### src/rtl/x37_bcd_display_pkg.sv
// Shared definitions for the x37 BCD display stage: FSM state encoding,
// seven-segment patterns ({g,f,e,d,c,b,a}, active-high) and datapath widths.
package x37_bcd_display_pkg;

  localparam int unsigned PROD_W = 11;          // binary product width
  localparam int unsigned DIGITS = 4;           // BCD digits produced
  localparam int unsigned SHIFTS = 11;          // double-dabble shift steps
  localparam int unsigned BCD_W  = 4 * DIGITS;  // packed BCD width
  localparam int unsigned CNT_W  = 4;           // shift counter width
  localparam int unsigned SEG_W  = 7;           // segment pattern width

  typedef enum logic {
    IDLE  = 1'b0,
    SHIFT = 1'b1
  } state_t;

  localparam logic [SEG_W-1:0] SEG_0     = 7'h3F;
  localparam logic [SEG_W-1:0] SEG_1     = 7'h06;
  localparam logic [SEG_W-1:0] SEG_2     = 7'h5B;
  localparam logic [SEG_W-1:0] SEG_3     = 7'h4F;
  localparam logic [SEG_W-1:0] SEG_4     = 7'h66;
  localparam logic [SEG_W-1:0] SEG_5     = 7'h6D;
  localparam logic [SEG_W-1:0] SEG_6     = 7'h7D;
  localparam logic [SEG_W-1:0] SEG_7     = 7'h07;
  localparam logic [SEG_W-1:0] SEG_8     = 7'h7F;
  localparam logic [SEG_W-1:0] SEG_9     = 7'h6F;
  localparam logic [SEG_W-1:0] SEG_BLANK = 7'h00;

endpackage

### src/rtl/x37_bcd_display_if.sv
// Product-in / display-out bundle of the x37 BCD display stage.
//   in_valid, in_prod : upstream product handshake (master drives)
//   in_ready          : stage idle, product can be accepted
//   out_valid         : one-cycle pulse when bcd/segments update
//   bcd               : {thousands, hundreds, tens, ones}
//   seg3..seg0        : registered seven-segment patterns, seg3 = thousands
interface x37_bcd_display_if;
  import x37_bcd_display_pkg::*;

  logic              in_valid;
  logic [PROD_W-1:0] in_prod;
  logic              in_ready;
  logic              out_valid;
  logic [BCD_W-1:0]  bcd;
  logic [SEG_W-1:0]  seg3;
  logic [SEG_W-1:0]  seg2;
  logic [SEG_W-1:0]  seg1;
  logic [SEG_W-1:0]  seg0;

  modport master (
    output in_valid, in_prod,
    input  in_ready, out_valid, bcd, seg3, seg2, seg1, seg0
  );

  modport slave (
    input  in_valid, in_prod,
    output in_ready, out_valid, bcd, seg3, seg2, seg1, seg0
  );

endinterface

### src/rtl/x37_bcd_display_seg7_decode.sv
// Combinational BCD digit to seven-segment decoder.
//   digit : 4-bit BCD digit (0-9; anything else shows blank)
//   seg   : pattern {g,f,e,d,c,b,a}, active-high
module x37_bcd_display_seg7_decode
  import x37_bcd_display_pkg::*;
(
  input  logic [3:0]       digit,
  output logic [SEG_W-1:0] seg
);

  always_comb begin
    seg = SEG_BLANK;
    case (digit)
      4'd0: seg = SEG_0;
      4'd1: seg = SEG_1;
      4'd2: seg = SEG_2;
      4'd3: seg = SEG_3;
      4'd4: seg = SEG_4;
      4'd5: seg = SEG_5;
      4'd6: seg = SEG_6;
      4'd7: seg = SEG_7;
      4'd8: seg = SEG_8;
      4'd9: seg = SEG_9;
      default: seg = SEG_BLANK;
    endcase
  end

endmodule

### src/rtl/x37_bcd_display.sv
// Sequential binary-to-BCD converter and seven-segment driver for the x37
// multiplier product. A product accepted on the handshake is converted by an
// 11-step shift-and-add-3 engine; the final step loads the registered BCD and
// segment outputs and pulses out_valid for one cycle.
//   clk, rst      : clock, asynchronous active-high reset
//   bus (slave)   : in_valid/in_prod/in_ready handshake, out_valid, bcd,
//                   seg3..seg0
//   BLANK_LEADING : 1 = leading zero digits above ones are driven blank
module x37_bcd_display
  import x37_bcd_display_pkg::*;
#(
  parameter bit BLANK_LEADING = 1'b1
)
(
  input  logic             clk,
  input  logic             rst,
  x37_bcd_display_if.slave bus
);

  localparam int unsigned SR_W = BCD_W + PROD_W;

  state_t                        state;
  state_t                        state_nx;
  logic [CNT_W-1:0]              cnt;
  logic [SR_W-1:0]               sr;
  logic [SR_W-1:0]               sr_fix;
  logic [SR_W-1:0]               sr_nx;
  logic                          last_shift;
  logic [DIGITS-1:0][3:0]        dig;
  logic [DIGITS-1:0][SEG_W-1:0]  seg_raw;
  logic [DIGITS-1:0][SEG_W-1:0]  seg_bl;
  logic [DIGITS-1:0][SEG_W-1:0]  seg_q;

  assign last_shift = (state == SHIFT) && (cnt == CNT_W'(SHIFTS - 1));

  always_ff @(posedge clk or posedge rst) begin
    if (rst) state <= IDLE;
    else     state <= state_nx;
  end

  always_comb begin
    state_nx     = state;
    bus.in_ready = 1'b0;
    case (state)
      IDLE: begin
        bus.in_ready = 1'b1;
        if (bus.in_valid) state_nx = SHIFT;
      end
      SHIFT: begin
        if (last_shift) state_nx = IDLE;
      end
      default: state_nx = IDLE;
    endcase
  end

  // Add-3 correction on every BCD nibble, then shift the whole register.
  always_comb begin
    sr_fix = sr;
    for (int unsigned i = 0; i < DIGITS; i++) begin
      if (sr_fix[PROD_W + 4*i +: 4] >= 4'd5)
        sr_fix[PROD_W + 4*i +: 4] = sr_fix[PROD_W + 4*i +: 4] + 4'd3;
    end
    sr_nx = {sr_fix[SR_W-2:0], 1'b0};
  end

  // Decode from the post-shift value so the final edge can load segments
  // together with bcd.
  for (genvar g = 0; g < DIGITS; g++) begin : g_dec
    assign dig[g] = sr_nx[PROD_W + 4*g +: 4];
    x37_bcd_display_seg7_decode u_seg7_decode (
      .digit (dig[g]),
      .seg   (seg_raw[g])
    );
  end

  always_comb begin
    seg_bl    = seg_raw;
    if (BLANK_LEADING) begin
      if (dig[3] == 4'd0)
        seg_bl[3] = SEG_BLANK;
      if (dig[3] == 4'd0 && dig[2] == 4'd0)
        seg_bl[2] = SEG_BLANK;
      if (dig[3] == 4'd0 && dig[2] == 4'd0 && dig[1] == 4'd0)
        seg_bl[1] = SEG_BLANK;
    end
  end

  always_ff @(posedge clk or posedge rst) begin
    if (rst) begin
      sr            <= '0;
      cnt           <= '0;
      bus.out_valid <= 1'b0;
      bus.bcd       <= '0;
      seg_q         <= '0;
    end else begin
      bus.out_valid <= 1'b0;
      case (state)
        IDLE: begin
          if (bus.in_valid) begin
            sr  <= {{BCD_W{1'b0}}, bus.in_prod};
            cnt <= '0;
          end
        end
        SHIFT: begin
          sr  <= sr_nx;
          cnt <= cnt + CNT_W'(1);
          if (last_shift) begin
            bus.bcd       <= sr_nx[SR_W-1 -: BCD_W];
            seg_q         <= seg_bl;
            bus.out_valid <= 1'b1;
          end
        end
        default: ;
      endcase
    end
  end

  assign bus.seg3 = seg_q[3];
  assign bus.seg2 = seg_q[2];
  assign bus.seg1 = seg_q[1];
  assign bus.seg0 = seg_q[0];

endmodule

### src/flat_wrapper.sv
// flat-port wrapper written by rule: the top's interface ports become plain ports
module x37_bcd_display_flat import x37_bcd_display_pkg::*;
#(
  parameter bit BLANK_LEADING = 1'b1
)
  (clk, rst, bus_in_valid, bus_in_prod, bus_in_ready, bus_out_valid, bus_bcd, bus_seg3, bus_seg2, bus_seg1, bus_seg0);
  x37_bcd_display_if bus_i ();
  input  logic clk;
  input  logic rst;
  input wire logic [$bits(bus_i.in_valid)-1:0] bus_in_valid;
  input wire logic [$bits(bus_i.in_prod)-1:0] bus_in_prod;
  output wire logic [$bits(bus_i.in_ready)-1:0] bus_in_ready;
  output wire logic [$bits(bus_i.out_valid)-1:0] bus_out_valid;
  output wire logic [$bits(bus_i.bcd)-1:0] bus_bcd;
  output wire logic [$bits(bus_i.seg3)-1:0] bus_seg3;
  output wire logic [$bits(bus_i.seg2)-1:0] bus_seg2;
  output wire logic [$bits(bus_i.seg1)-1:0] bus_seg1;
  output wire logic [$bits(bus_i.seg0)-1:0] bus_seg0;
  assign bus_i.in_valid = bus_in_valid;
  assign bus_i.in_prod = bus_in_prod;
  assign bus_in_ready = bus_i.in_ready;
  assign bus_out_valid = bus_i.out_valid;
  assign bus_bcd = bus_i.bcd;
  assign bus_seg3 = bus_i.seg3;
  assign bus_seg2 = bus_i.seg2;
  assign bus_seg1 = bus_i.seg1;
  assign bus_seg0 = bus_i.seg0;
  x37_bcd_display #(.BLANK_LEADING(BLANK_LEADING)) u_core (.clk(clk), .rst(rst), .bus(bus_i));
endmodule
### config.mk
export PLATFORM = asap7
export DESIGN_NAME = x37_bcd_display_flat
export DESIGN_NICKNAME = d
export VERILOG_FILES = /design/src/rtl/x37_bcd_display_pkg.sv /design/src/rtl/x37_bcd_display_if.sv /design/src/rtl/x37_bcd_display_seg7_decode.sv /design/src/rtl/x37_bcd_display.sv /design/src/flat_wrapper.sv
export SDC_FILE = /design/constraint.sdc
export NUM_CORES = 1
export LEC_CHECK = 0
export ABC_AREA = 1
export BUFFER_PORTS_ARGS = -buffer_cell BUFx2_ASAP7_75t_R
export CORE_MARGIN = 1.5
export CORE_UTILIZATION = 35
export CORNER = TC
export CTS_CLUSTER_DIAMETER = 40
export CTS_CLUSTER_SIZE = 12
export DETAILED_ROUTE_END_ITERATION = 10
export PLACE_DENSITY_LB_ADDON = 0.1
export SYNTH_ARGS = -nofsm -noshare
export SYNTH_HDL_FRONTEND = slang
export SYNTH_SLANG_ARGS = --single-unit
### constraint.sdc
# times in ps, capacitances in fF
create_clock -name clk -period 420 [get_ports clk]
set_clock_uncertainty 5 [all_clocks]
set_input_delay 0 -clock clk [delete_from_list [all_inputs] [get_ports clk]]
set_output_delay 0 -clock clk [all_outputs]
set_load 2 [all_outputs]
### asap7_excerpts/config.mk
# From asap7/config.mk (excerpt)
# The design's config.mk overrides what is set with ?=.
export DONT_USE_CELLS          = *x1p*_ASAP7* *xp*_ASAP7*
export DONT_USE_CELLS          += SDF* ICG*
export PLACE_DENSITY ?= 0.60
export MIN_ROUTING_LAYER       ?= M2
export MIN_CLK_ROUTING_LAYER   ?= M4
export MAX_ROUTING_LAYER       ?= M7
### asap7_excerpts/tech.lef
# From asap7/lef/asap7_tech_1x_201209.lef (excerpt)
LAYER M1
  TYPE ROUTING ;
  DIRECTION VERTICAL ;
  PITCH 0.036 ;
  WIDTH 0.018 ;
END M1
LAYER M2
  TYPE ROUTING ;
  DIRECTION HORIZONTAL ;
  WIDTH 0.018 ;
  PITCH 0.045 0.036 ;
END M2
LAYER M3
  TYPE ROUTING ;
  DIRECTION VERTICAL ;
  PITCH 0.036 ;
  WIDTH 0.018 ;
END M3
LAYER M4
  TYPE ROUTING ;
  DIRECTION HORIZONTAL ;
  PITCH 0.048 ;
  WIDTH 0.024 ;
END M4
LAYER M5
  TYPE ROUTING ;
  DIRECTION VERTICAL ;
  PITCH 0.048 ;
  WIDTH 0.024 ;
END M5
LAYER M6
  TYPE ROUTING ;
  DIRECTION HORIZONTAL ;
  PITCH 0.064 ;
  WIDTH 0.032 ;
END M6
LAYER M7
  TYPE ROUTING ;
  DIRECTION VERTICAL ;
  PITCH 0.064 ;
  WIDTH 0.032 ;
  TYPE ROUTING ;
  DIRECTION VERTICAL ;
END M7
# From asap7/lef/asap7sc7p5t_28_R_1x_220121a.lef (excerpt)
SITE asap7sc7p5t
  CLASS CORE ;
  SIZE 0.054 BY 0.270 ;
END asap7sc7p5t
### asap7_excerpts/setRC.tcl
# From asap7/setRC.tcl (excerpt)
# Resistance in kohm and capacitance in fF, per um of wire. Final timing uses extracted values instead.
set_layer_rc -layer M2 -resistance 4.62311E-02 -capacitance 1.84542E-01
set_layer_rc -layer M3 -resistance 3.63251E-02 -capacitance 1.53955E-01
set_layer_rc -layer M4 -resistance 2.03083E-02 -capacitance 1.89434E-01
set_layer_rc -layer M5 -resistance 1.93005E-02 -capacitance 1.71593E-01
set_layer_rc -layer M6 -resistance 1.18619E-02 -capacitance 1.76146E-01
set_layer_rc -layer M7 -resistance 1.25311E-02 -capacitance 1.47030E-01
set_wire_rc -signal -resistance 3.23151E-02 -capacitance 1.73323E-01
set_wire_rc -clock -resistance 5.13971E-02 -capacitance 1.44549E-01
### asap7_excerpts/cells.lib
/* An excerpt, not the whole library; the values are those that the flow read. Cells: for some kinds
   of gate, the type with the most total area after synthesis of run 1. Some cells of the worst
   setup path after synthesis of run 1 are included. Delay tables are given for some arcs of that
   path. All files have the units and conditions of the first. Other cells, attributes and tables
   are omitted. */
/* asap7/lib/NLDM/asap7sc7p5t_AO_RVT_TT_nldm_211120.lib.gz */
library (asap7sc7p5t_AO_RVT_TT_nldm_211120) {
  delay_model : table_lookup;
  capacitive_load_unit (1,ff);
  leakage_power_unit : "1pW";
  time_unit : "1ps";
  voltage_unit : "1V";
  nom_temperature : 25;
  nom_voltage : 0.7;
  operating_conditions (PVT_0P7V_25C) {
    process : 1;
    temperature : 25;
    voltage : 0.7;
  }
  lu_table_template (delay_template_7x7_x1) {
    variable_1 : input_net_transition;
    variable_2 : total_output_net_capacitance;
  }
  cell (AO21x1_ASAP7_75t_R) {
    area : 0.08748;
    leakage_power () {
      value : 121.333;
    }
    pin (Y) {
      direction : output;
      function : "(A1 * A2) + (B)";
    }
    pin (A1) {
      direction : input;
      capacitance : 0.556025;
      rise_capacitance : 0.556025;
      fall_capacitance : 0.547479;
    }
    pin (A2) {
      direction : input;
      capacitance : 0.57002;
      rise_capacitance : 0.57002;
      fall_capacitance : 0.56961;
    }
    pin (B) {
      direction : input;
      capacitance : 0.570737;
      rise_capacitance : 0.56451;
      fall_capacitance : 0.570737;
    }
  }
  cell (AOI21x1_ASAP7_75t_R) {
    area : 0.11664;
    pin (Y) {
      direction : output;
      function : "(!A1 * !B) + (!A2 * !B)";
      timing () {
        related_pin : "A2";
        timing_sense : negative_unate;
        timing_type : combinational;
        cell_rise (delay_template_7x7_x1) {
          index_1 ("5, 10, 20, 40, 80, 160, 320");
          index_2 ("0.36, 0.72, 1.44, 2.88, 5.76, 11.52, 23.04");
          values ( \
            "8.81627, 10.2534, 13.0825, 18.6841, 29.846, 52.1161, 96.6249", \
            "10.205, 11.6247, 14.4887, 20.0967, 31.2791, 53.5571, 98.0454", \
            "12.4691, 14.1163, 17.1697, 22.8172, 33.9947, 56.2696, 100.784", \
            "15.6743, 17.6764, 21.3561, 27.8388, 39.3208, 61.6117, 106.311", \
            "20.0445, 22.7222, 27.3163, 35.4464, 48.9634, 72.4076, 117.14", \
            "26.1347, 29.6034, 35.6474, 46.218, 63.007, 91.2883, 138.723", \
            "35.3782, 39.8761, 47.9934, 61.3944, 83.2175, 118.549, 175.997" \
          );
        }
      }
    }
    pin (A1) {
      direction : input;
      capacitance : 1.11252;
      rise_capacitance : 1.09883;
      fall_capacitance : 1.11252;
    }
    pin (A2) {
      direction : input;
      capacitance : 0.963289;
      rise_capacitance : 0.963289;
      fall_capacitance : 0.962465;
    }
    pin (B) {
      direction : input;
      capacitance : 1.13437;
      rise_capacitance : 1.13437;
      fall_capacitance : 1.1324;
    }
  }
}
/* asap7/lib/NLDM/asap7sc7p5t_INVBUF_RVT_TT_nldm_220122.lib.gz */
library (asap7sc7p5t_INVBUF_RVT_TT_nldm_211120) {
  lu_table_template (delay_template_7x7_x1) {
    variable_1 : input_net_transition;
    variable_2 : total_output_net_capacitance;
  }
  cell (INVx1_ASAP7_75t_R) {
    area : 0.04374;
    leakage_power () {
      value : 51.1588;
    }
    pin (Y) {
      direction : output;
      function : "!A";
      timing () {
        related_pin : "A";
        timing_sense : negative_unate;
        timing_type : combinational;
        cell_rise (delay_template_7x7_x1) {
          index_1 ("5, 10, 20, 40, 80, 160, 320");
          index_2 ("0.72, 1.44, 2.88, 5.76, 11.52, 23.04, 46.08");
          values ( \
            "6.90715, 9.84125, 15.5755, 26.9756, 49.6911, 95.0852, 185.841", \
            "8.69936, 11.6159, 17.3129, 28.738, 51.4415, 96.774, 187.526", \
            "11.5932, 15.2686, 21.1646, 32.4575, 55.0418, 100.506, 191.151", \
            "15.6899, 20.6986, 28.2361, 39.9619, 62.513, 107.798, 198.791", \
            "21.0838, 28.1233, 38.7407, 54.3196, 77.9532, 123.03, 213.516", \
            "28.5652, 38.3047, 53.061, 74.7708, 106.1, 154.007, 243.749", \
            "38.8422, 52.0426, 72.259, 102.852, 146.785, 210.057, 305.864" \
          );
        }
      }
    }
    pin (A) {
      direction : input;
      capacitance : 0.619928;
      rise_capacitance : 0.619928;
      fall_capacitance : 0.619647;
    }
  }
}
/* asap7/lib/NLDM/asap7sc7p5t_OA_RVT_TT_nldm_211120.lib.gz */
library (asap7sc7p5t_OA_RVT_TT_nldm_211120) {
  cell (OAI21x1_ASAP7_75t_R) {
    area : 0.11664;
    leakage_power () {
      value : 140.085;
    }
    pin (Y) {
      direction : output;
      function : "(!A1 * !A2) + (!B)";
    }
    pin (A1) {
      direction : input;
      capacitance : 1.1124;
      rise_capacitance : 1.1124;
      fall_capacitance : 1.09705;
    }
    pin (A2) {
      direction : input;
      capacitance : 0.952497;
      rise_capacitance : 0.952497;
      fall_capacitance : 0.952422;
    }
    pin (B) {
      direction : input;
      capacitance : 1.25069;
      rise_capacitance : 1.24855;
      fall_capacitance : 1.25069;
    }
  }
}
/* asap7/lib/NLDM/asap7sc7p5t_SEQ_RVT_TT_nldm_220123.lib */
library (asap7sc7p5t_SEQ_RVT_TT_nldm_220123) {
  lu_table_template (delay_template_7x7) {
    variable_1 : input_net_transition;
    variable_2 : total_output_net_capacitance;
  }
  cell (DFFASRHQNx1_ASAP7_75t_R) {
    area : 0.37908;
    leakage_power () {
      value : 288.555;
    }
    pin (QN) {
      direction : output;
      function : "IQN";
      timing () {
        related_pin : "CLK";
        timing_sense : non_unate;
        timing_type : rising_edge;
        cell_fall (delay_template_7x7) {
          index_1 ("5, 10, 20, 40, 80, 160, 320");
          index_2 ("0.72, 1.44, 2.88, 5.76, 11.52, 23.04, 46.08");
          values ( \
            "52.3163, 58.133, 67.2161, 80.6453, 102.26, 141.037, 216.121", \
            "54.0278, 59.8579, 68.9454, 82.3745, 103.994, 142.767, 217.848", \
            "57.3852, 63.2169, 72.3062, 85.7377, 107.359, 146.133, 221.215", \
            "63.0432, 68.8819, 77.9739, 91.4094, 113.046, 151.79, 226.828", \
            "71.2421, 77.1001, 86.1947, 99.6339, 121.274, 160.028, 235.072", \
            "82.509, 88.3227, 97.4044, 110.844, 132.466, 171.227, 246.26", \
            "97.6352, 103.419, 112.47, 125.896, 147.549, 186.348, 261.403" \
          );
        }
      }
    }
    pin (CLK) {
      direction : input;
      capacitance : 0.462899;
      rise_capacitance : 0.462899;
      fall_capacitance : 0.461096;
    }
    pin (D) {
      direction : input;
      capacitance : 0.561679;
      rise_capacitance : 0.561679;
      fall_capacitance : 0.558755;
    }
    pin (RESETN) {
      direction : input;
      capacitance : 0.73979;
      rise_capacitance : 0.73979;
      fall_capacitance : 0.737324;
    }
    pin (SETN) {
      direction : input;
      capacitance : 1.07945;
      rise_capacitance : 1.07724;
      fall_capacitance : 1.07945;
    }
    ff (IQN,IQNN) {
      clear : "!SETN";
      clocked_on : "CLK";
      next_state : "!D";
      preset : "!RESETN";
    }
  }
}
/* asap7/lib/NLDM/asap7sc7p5t_SIMPLE_RVT_TT_nldm_211120.lib.gz */
library (asap7sc7p5t_SIMPLE_RVT_TT_nldm_211120) {
  cell (NOR2x1_ASAP7_75t_R) {
    area : 0.08748;
    leakage_power () {
      value : 82.0628;
    }
    pin (Y) {
      direction : output;
      function : "(!A * !B)";
    }
    pin (A) {
      direction : input;
      capacitance : 1.00136;
      rise_capacitance : 0.963743;
      fall_capacitance : 1.00136;
    }
    pin (B) {
      direction : input;
      capacitance : 1.01718;
      rise_capacitance : 1.01718;
      fall_capacitance : 1.01471;
    }
  }
}
# --- Use of the excerpt's cells after synthesis of run 1 ---
synth_cell_usage:
  columns: ["cell_type", "n", "area_um2"]
  rows:
  - ["DFFASRHQNx1", 77, 29.189]
  - ["OAI21x1", 40, 4.666]
  - ["INVx1", 100, 4.374]
  - ["AO21x1", 49, 4.287]
  - ["NOR2x1", 43, 3.762]
  - ["AOI21x1", 25, 2.916]
  - ["types not in the excerpt (22)", 133, 14.857]
  - ["total", 467, 64.050]

# --- Cell delays on the worst setup path before layout of run 1 ---
# OpenSTA, ideal clock, no wires.
synth_path_start:
  kind: "reg-to-reg"
  launch_clock_arrival_ps: 0.0
synth_path_arcs:
  columns: ["cell_type", "arc", "edge_in_out", "in_slew_ps", "fanout", "load_fF", "arc_delay_ps", "out_arrival_ps"]
  rows:
  - ["DFFASRHQNx1", "CLK->QN", "rise->fall", 0.0, 6, 4.04, 70.9, 70.9]
  - ["INVx1", "A->Y", "fall->rise", 45.6, 5, 3.59, 32.7, 103.6]
  - ["OA21x2", "A2->Y", "rise->rise", 40.9, 1, 0.62, 28.5, 132.1]
  - ["INVx1", "A->Y", "rise->fall", 9.8, 1, 0.96, 8.5, 140.6]
  - ["AOI21x1", "A2->Y", "fall->rise", 9.2, 6, 4.40, 25.8, 166.4]
  - ["INVx1", "A->Y", "rise->fall", 51.0, 5, 4.41, 33.0, 199.4]
  - ["NAND3x1", "C->Y", "fall->rise", 39.5, 1, 1.11, 28.3, 227.7]
  - ["OAI21x1", "A1->Y", "rise->fall", 28.4, 6, 5.71, 27.6, 255.4]
  - ["OAI21x1", "A2->Y", "fall->rise", 42.5, 1, 0.56, 17.3, 272.7]
synth_capture:
  arrival_time_ps: 272.7
  required_ps: 387.5
  slack_ps: 114.8

==> flow_summary.ini, run 1 <==
[route]
drt-total-wl_microns = 1320
first_pass_iters = 4
m2_length_microns = 581
routedWlPerCell_microns = 1.79
wl_m4_microns = 94
m3_length_microns = 611
antenna_left = 0
route.detailed.drc = 0
vias = 4567
routed_via_density = 6.17
first_iter_violations = 72

[final_layout]
fillers = 970
n_antenna_cell = 0
drive_gt1_share_pct = 22.9
fin_nets = 651
multi_input_area_sq_um = 28.9
area_growth_pct = 22.4
ff_latch_area_sq_um = 29.2

[power]
total_power_mw = 1.57
p_leak_nw = 48.4
clockPowerShare_pct = 10.5
p_switching_mw = 0.754
p_sw_share_pct = 48.0
seq_power_share_pct = 26.8
p_comb_share_pct = 62.7
p_int_mw = 0.817
pwr_density_cell_mw_per_mm2 = 20000
ir_drop_mv = 4.22

[worst_setup_path]
cp_cell_sequence = INVx1 -> OA21x2 -> INVx1 -> AOI21x1 -> INVx1 -> NAND3x1 -> OAI21x1 -> OAI21x1
max_stage_delay_ps = 82
crit_type = flop to flop
setup.worst_path.start = u_core.sr[16]
required_ps = 460
critPathArrivalTime_ps = 379
cp-start-kind = flop
end_kind = flop
critPathMostFrequentCell = INVx1
critPathTopFamily = compound AO/OA/AOI/OAI gates
worst-path-buf-inv = 3
critPathSlowestCell = DFFASRHQNx1
r2r_start = u_core.sr[16]
worstPathMaxFanout = 6

[clocking]
clk_path_buf_depth = 2
root_buffer = BUFx4
numCtsBuffers = 9
insertion_delay_ps = 65
h-tree-depth = 3
clock_sinks = 77
clkTransAtPathRegs_ps = 24
cts_tree = built

[synthesis]
yosysSeqAreaShare_pct = 45.6
synthArstFlopShare_pct = 100
synth-seq-cells = 77
synth_top_area_share_pct = 45.6
synthTopCellsByCount = 100 x INVx1, 77 x DFFASRHQNx1, 49 x AO21x1
synth_area_per_cell_sq_um = 0.137
yosysTopAreaCell = DFFASRHQNx1
netlist_area_sq_um = 64.1
synth_area_leaders = DFFASRHQNx1 46%, OAI21x1 7.3%, INVx1 6.8%
synth-main-ff-cell = DFFASRHQNx1
ys_warn_count = 1
synthCells = 467
synth.distinct_cells = 28
synth_most_common_cell = INVx1

[outcome]
status = finished, violations left
violations = hold timing

[floorplanning]
start_util_pct = 35.9
rows = 49
die_area_sq_um = 273
core-area_sq_um = 179
die_x_microns = 16.5
die_h_microns = 16.5
io-pin-count = 60

[sta]
worst_pin_slew_ps = 204
period_share_pct = 80.5
rsz0062_at_grt = no
fin_crit_ps = 338
slew_headroom_pct = 36.2
setup_tns_ps = 0
fin_hold_ws_ps = -1.69
setup_viol = 0
timing.fmax_mhz = 2960
hold_violations = 2
worst_slack_ps = 81.7
maxSlewViolCount = 0

[global_route]
grt_overflow = 0
grt_usage_pct = 6.16
grt_pass1_wl_microns = 2150
grt_pass1_vias = 4308
grt_max_degree = 43

[hold_path]
hold_class = input pin to asynchronous set/reset pin

[placement]
place.gp.congestion = 0.526
portBuffers = 59
dpl.hpwl_microns = 945
dp_slack_ps = 79.6

[flow_run]
maxCapViolCount = 0
[kinds of logic after synthesis]
family                 after synthesis  share of synthesized area, %
buffers and inverters              119                          9.29
flip-flops                          77                          45.6
XOR/XNOR                            10                          2.50
other                                1                        0.0683
AND/OR/NAND/NOR                    103                          15.4
AO/OA/AOI/OAI                      157                          27.2
[tightest hold or removal path, stage by stage]
cell	delay (ps)
BUFx2	15
BUFx2	17
BUFx2	18
INVx2	63
[stage by stage]
step,area [sq um],instances,utilization [%]
global route,78.4,740,43.9
CTS,78.4,740,43.9
floorplan,67.4,543,-
finish,78.4,740,43.9
detailed placement,73.7,688,41.3
global placement,73.7,688,41.3
[area by class of cell]
type                       count  share of cell area (%)
sequential                    77                    37.2
multi-input combinational    270                    36.8
timing repair buffer         101                    9.65
inverter                     101                    5.71
tie                           77                    4.30
tap                           98                    3.65
clock buffer                  15                    2.53
clock inverter                 1                  0.0930
[power groups by stage]
stage | combinational, mW | sequential, mW | clock (mW)
CTS | 0.996 | 0.422 | 0.168
global placement | 0.980 | 0.428 | 0
floorplan | 0.849 | 0.409 | 0
finish | 0.985 | 0.421 | 0.165
global route | 1.05 | 0.429 | 0.175
detailed placement | 0.979 | 0.428 | 0
[sequential cells by signal, summed over array words and instances (netlist names)]
signal,cells
u_core.bus.seg3,7
u_core.bus.bcd,16
u_core.bus.out_valid,1
u_core.cnt,4
u_core.bus.seg1,7
u_core.bus.seg0,7
u_core.bus.seg2,7
u_core.state,1
u_core.sr,27
[timing repair]
action                                 4_1_cts  5_1_grt
hold buffers                                36        0
setup buffers                                0        0
resized for setup                            0        0
endpoints found under the hold margin       55        0
[cells in the final DEF, fill, tap and decap left out, types with 2 or more instances in the layout]
cell,instances
INVx1,99
BUFx2,96
DFFASRHQNx1,77
TIEHIx1,77
AO21x1,49
NOR2x1,43
OAI21x1,40
NAND2x1,28
AOI21x1,25
AO22x1,23
AND3x1,12
OA21x2,9
BUFx4,9
XOR2x2,8
AND2x2,5
NAND3x1,5
NOR3x1,5
AO221x1,5
BUFx10,4
BUFx3,4
OAI22x1,3
AOI22x1,2
OR3x1,2
XNOR2x2,2
BUFx6f,2
[final timing paths]
check                      slack, ps            endpoint  depth (start not counted)
max in group asynchronous        303  u_core.bus.seg2[5]                          5
min reg2reg                       51  u_core.bus.seg1[6]                          1
max                               82  u_core.bus.seg1[4]                          8
max reg2reg                       82  u_core.bus.seg1[4]                          8
min in group clk                   4       u_core.sr[10]                          5
min                               -2        u_core.sr[2]                          4
[per-layer routing]
metal | vias up | global-route usage (%) | share of wire (%)
M4 | 35 | 2.12 | 7.1
M7 | - | 0 | 0
M6 | 0 | 0 | 0
M5 | 0 | 1.56 | 2.4
M3 | 199 | 11.7 | 46
M1 | 1767 | - | -
M2 | 2566 | 14.7 | 44
(Power assumes the default switching activity.)
==> run 2, diff against run 1 <==
Settings changed: ABC_AREA 1 to 0.
Clock period 420 ps to 350 ps, I/O delays scaled along.
==> run 2 against run 1 <==
Against the previous run: the flow now finishes without violations; area after synthesis rose by 7.2%; clock power rose by 11%; sequential share of layout area fell by 1.7 points; wire length rose by 12%; worst setup slack got worse by 61 ps; power rose by 13%; cell count rose by 4.1%; core utilization fell by 1.3 points; sequential cell count did not move; critical path depth fell by 2; first-iteration DRC count rose to 2.7 times the previous value; via count rose by 12%.
==> flow_summary.ini, run 2 <==
[power]
p_int_mw = 1.02
seq_power_share_pct = 30.0
ir_drop_mv = 3.97
p_comb_share_pct = 59.7
pwr_density_cell_mw_per_mm2 = 21600
p_leak_nw = 56.2
p_sw_share_pct = 42.1
clockPowerShare_pct = 10.3
total_power_mw = 1.77
p_switching_mw = 0.745

[route]
antenna_left = 0
routed_via_density = 6.64
route.detailed.drc = 0
routedWlPerCell_microns = 1.92
first_iter_violations = 195
drt-total-wl_microns = 1480
vias = 5115
first_pass_iters = 4

[placement]
place_inst = 724
dpl_cell_area_sq_um = 78.0
place.gp.congestion = 0.539
dpl.hpwl_microns = 1050
portBuffers = 59
dp_slack_ps = 28.1

[clocking]
numCtsBuffers = 9
insertion_delay_ps = 64
h-tree-depth = 3
clkTransAtPathRegs_ps = 25
clk_path_buf_depth = 2
clock_sinks = 77
root_buffer = BUFx4
post_cts_resized = 0
cts_setup_buffers = 0
cts_tree = built

[worst_setup_path]
critPathArrivalTime_ps = 383
max_stage_delay_ps = 96
cp-start-kind = flop
crit_type = flop to flop
end_kind = flop
required_ps = 403
critPathSlowestCell = DFFASRHQNx1
worstPathMaxFanout = 9
cp_cell_sequence = INVx2 -> AND3x1 -> AO21x1 -> OR4x2 -> OR3x2 -> AO32x1

[sta]
timing.fmax_mhz = 3030
slew_headroom_pct = 59.9
maxSlewViolCount = 0
period_share_pct = 94.1
rsz0062_at_grt = no
worst_pin_slew_ps = 128
hold_violations = 0
setup_tns_ps = 0
worst_slack_ps = 20.5
fin_hold_ws_ps = 3.29
fin_crit_ps = 330
setup_viol = 0

[synthesis]
synthArstFlopShare_pct = 100
synth_area_per_cell_sq_um = 0.136
synthAdderAreaFrac_pct = 0.191
synth_comb_area_leader = compound AO/OA/AOI/OAI gates
synth_area_leaders = DFFASRHQNx1 43%, AO21x1 6.9%, NAND2x1 6.0%
synthTopCellsByCount = 77 x DFFASRHQNx1, 63 x INVx1, 54 x AO21x1
synth-main-ff-cell = DFFASRHQNx1
synthCells = 503
synth-seq-cells = 77
netlist_area_sq_um = 68.7
synth.distinct_cells = 44
synth_top_area_share_pct = 42.5
synth_xor_area_share_pct = 2.82
yosysSeqAreaShare_pct = 42.5
yosysTopAreaCell = DFFASRHQNx1
synth_compound_area_share_pct = 27.4
ys_warn_count = 1
yosys.area_share.simple_pct = 17.9
synth_most_common_cell = DFFASRHQNx1

[floorplanning]
start_util_pct = 35.6
io-pin-count = 60
die_x_microns = 17.0
die_area_sq_um = 289
core-area_sq_um = 193
die_h_microns = 17.0
rows = 51

[final_layout]
final_cells = 770
final_util_pct = 42.6
final_cell_mix = 90 x BUFx2, 77 x DFFASRHQNx1, 77 x TIEHIx1
fillers = 1015
n_antenna_cell = 0
final_common_cell = BUFx2
fin_nets = 678
area_growth_pct = 19.6
largestRegisters = u_core.sr x27, u_core.bus.bcd x16
regMostFlops = u_core.sr
drive_gt1_share_pct = 34.1
largest_reg_flops = 27
design_area_sq_um = 82.1

[hold_path]
hold_class = input pin to flop

[outcome]
status = completed

[global_route]
grt_overflow = 0
grt_max_degree = 50
grt_pass1_vias = 4774
grt_pass1_wl_microns = 2400
grt_usage_pct = 6.38

[flow_run]
maxCapViolCount = 0
[run 2: layer usage]
metal / track usage (%) / vias up / wire length [microns] / part of all wire (%)
M7: 0 / - / 0 / 0
M6: 0 / 0 / 0 / 0
M5: 1.70 / 0 / 42 / 2.8
M4: 1.89 / 45 / 92 / 6.2
M3: 12.7 / 207 / 735 / 50
M2: 14.8 / 2912 / 607 / 41
M1: - / 1951 / - / -
[run 2: final timing paths]
check	cells after the start	from	end	slack (ps)
hold / removal	6	bus_in_prod[10]	u_core.sr[10]	3
setup reg to reg	6	u_core.sr[23]	u_core.bus.seg1[4]	20
setup / recovery	6	u_core.sr[23]	u_core.bus.seg1[4]	20
max in group asynchronous	6	rst	u_core.bus.seg3[2]	276
hold reg to reg	1	u_core.sr[1]	u_core.sr[2]	48
min in group asynchronous	6	rst	u_core.bus.bcd[5]	4
[run 2: cell families (layout without fill, tap and decap cells)]
logic type	after synthesis	after routing
flip-flops	77	77
AO/OA/AOI/OAI	174	174
XOR/XNOR	12	12
buffers and inverters	104	193
adder cells (fa/ha/maj)	1	1
AND/OR/NAND/NOR	134	134
other	1	77
[run 2: worst max-delay path: cells and delay by family (launching register included)]
| family | cells | cell delay (ps) |
|---|---|---|
| simple gates | 3 | 129 |
| buf+inv | 1 | 24 |
| flops | 1 | 96 |
| compound gates | 2 | 66 |
[run 2: power by group through the flow]
stage | registers [mW] | clock network (mW) | logic [mW]
final | 0.531 | 0.183 | 1.06
after global routing | 0.540 | 0.195 | 1.11
after CTS | 0.532 | 0.187 | 1.06
after detailed placement | 0.540 | 0 | 1.06
after global placement | 0.539 | 0 | 1.05
after floorplan | 0.512 | 0 | 0.912
[run 2: layout make-up]
type,instances,area (sq um),share of cell area [%]
Inverter,67,3.02,3.68
Clock inverter,2,0.160,0.195
Timing Repair Buffer,111,8.51,10.4
Sequential cell,77,29.2,35.6
Tap cell,102,2.97,3.62
Multi-Input combinational cell,321,33.2,40.4
Tie cell,77,3.37,4.10
Clock buffer,13,1.68,2.04
[run 2: repair_timing]
item / in CTS / in global routing
endpoints found under the hold margin: 46 / 0
setup endpoints to repair: 0 / 0
hold buffers: 31 / 0
==> run 3, diff against run 2 <==
Settings changed: ABC_CLOCK_PERIOD_IN_PS from default to 350, CELL_PAD_IN_SITES_DETAIL_PLACEMENT from default to 1, CELL_PAD_IN_SITES_GLOBAL_PLACEMENT from default to 1.
==> run 3 against run 2 <==
Against the previous run: fmax rose by 4.5%; cell count increased by 0.91%; via count barely moved; sequential share of layout area down 0.11 points; core utilization grew 0.13 points; register-to-register slack improved by 14 ps; critical endpoint is now u_core.bus.seg1[0]; largest cell class unchanged; highest routed layer unchanged.
==> flow_summary.ini, run 3 (same netlist as run 2, synthesis figures left out) <==
[outcome]
status = completed

[worst_setup_path]
worstPathMaxFanout = 6
cp-start-kind = flop
crit_type = flop to flop
critPathArrivalTime_ps = 371
required_ps = 405
end_kind = flop

[final_layout]
largest_reg_flops = 27
n_antenna_cell = 0
final_common_cell = BUFx2
area_growth_pct = 19.9
final_cell_mix = 95 x BUFx2, 77 x DFFASRHQNx1, 77 x TIEHIx1
regMostFlops = u_core.sr
largestRegisters = u_core.sr x27, u_core.bus.bcd x16
drive_gt1_share_pct = 34.8
fin_nets = 684
final_cells = 777

[global_route]
grt_overflow = 0
grt_usage_pct = 6.77
grt_pass1_wl_microns = 2510
grt_pass1_vias = 4873
grt_max_degree = 50

[route]
route.detailed.drc = 0
drt-total-wl_microns = 1570
first_pass_iters = 4
routed_via_density = 6.58
vias = 5114
routedWlPerCell_microns = 2.02
first_iter_violations = 124
antenna_left = 0

[sta]
setup_viol = 0
setup_tns_ps = 0
slew_headroom_pct = 56.8
rsz0062_at_grt = no
fin_crit_ps = 315
worst_pin_slew_ps = 138
maxSlewViolCount = 0
period_share_pct = 90.1
timing.fmax_mhz = 3170
hold_violations = 0

[clocking]
clk_path_buf_depth = 2
cts_tree = built
insertion_delay_ps = 65
ctsHoldBuffers = 36
clkTransAtPathRegs_ps = 26
h-tree-depth = 3
clock_sinks = 77
post_cts_resized = 0
numCtsBuffers = 9
root_buffer = BUFx4
cts_setup_buffers = 0

[power]
p_leak_nw = 56.3
ir_drop_mv = 3.68
pwr_density_cell_mw_per_mm2 = 21500

[flow_run]
maxCapViolCount = 0

[floorplanning]
rows = 51
die_h_microns = 17.0
core-area_sq_um = 193
start_util_pct = 35.6
io-pin-count = 60
die_x_microns = 17.0
die_area_sq_um = 289

[placement]
place.gp.congestion = 0.520
place_inst = 725
dpl.hpwl_microns = 1120
portBuffers = 59

[hold_path]
hold_class = input pin to flop
==> run 3: changes by cell type in the layout (fill, tap and decap cells not counted), sizes merged <==
cell	before	now
BUF	124	128
INV	69	72
==> run 3: worst max-delay path: stages, from the launching register on <==
cell and delay, ps:
DFFASRHQNx1 89, INVx3 21, AND2x2 30, AO22x2 34, OR4x2 54, OR3x2 44, AO32x1 33
==> run 3: final cells by class <==
cell class              instances  area [sq um]
tie cells                      77          3.37
multi-input cells             321          33.2
flip-flops and latches         77          29.2
fillers                      1300           110
inverters                      67          3.02
clock buffers                  11          1.30
well taps                     102          2.97
clock inverters                 5         0.394
repair buffers                117          8.91
==> run 3: stage by stage <==
stage	power (mW)	util (%)	worst slack (ps)	cell area, sq um	hold WS (ps)
5_1_grt	1.85	42.8	24.3	82.3	1.62
3_5_place_dp	1.61	40.5	38.2	78.0	29.2
4_1_cts	1.79	42.8	33.8	82.3	0.217
2_1_floorplan	1.42	-	53.3	72.0	13.6
6_report	1.77	42.8	34.7	82.3	3.34
3_3_place_gp	1.60	40.5	42.4	78.0	29.1
==> run 3: path summary, 6_finish.rpt <==
kind,cells after the start,startpoint,slack (ps),end
max,6,u_core.sr[25],35,u_core.bus.seg1[0]
min,6,bus_in_prod[10],3,u_core.sr[10]
max reg2reg,6,u_core.sr[25],35,u_core.bus.seg1[0]
min reg2reg,1,u_core.sr[8],48,u_core.sr[9]
max in group asynchronous,6,rst,278,u_core.sr[9]
min in group asynchronous,6,rst,5,u_core.bus.seg1[1]
==> run 3: report_power, final <==
| group | switching, mW | internal, mW | total, mW |
|---|---|---|---|
| sequential | 0.102 | 0.431 | 0.532 |
| clock | 0.0999 | 0.0742 | 0.174 |
| combinational | 0.558 | 0.503 | 1.06 |
==> run 3: routing by layer <==
metal / share of wire, % / GRT usage, % / routed length [microns]
M7: 0 / 0 / 0
M4: 4.3 / 1.44 / 68
M3: 49 / 13.3 / 773
M6: 0 / 0 / 0
M5: 3.2 / 2.26 / 50
M2: 43 / 16.0 / 675
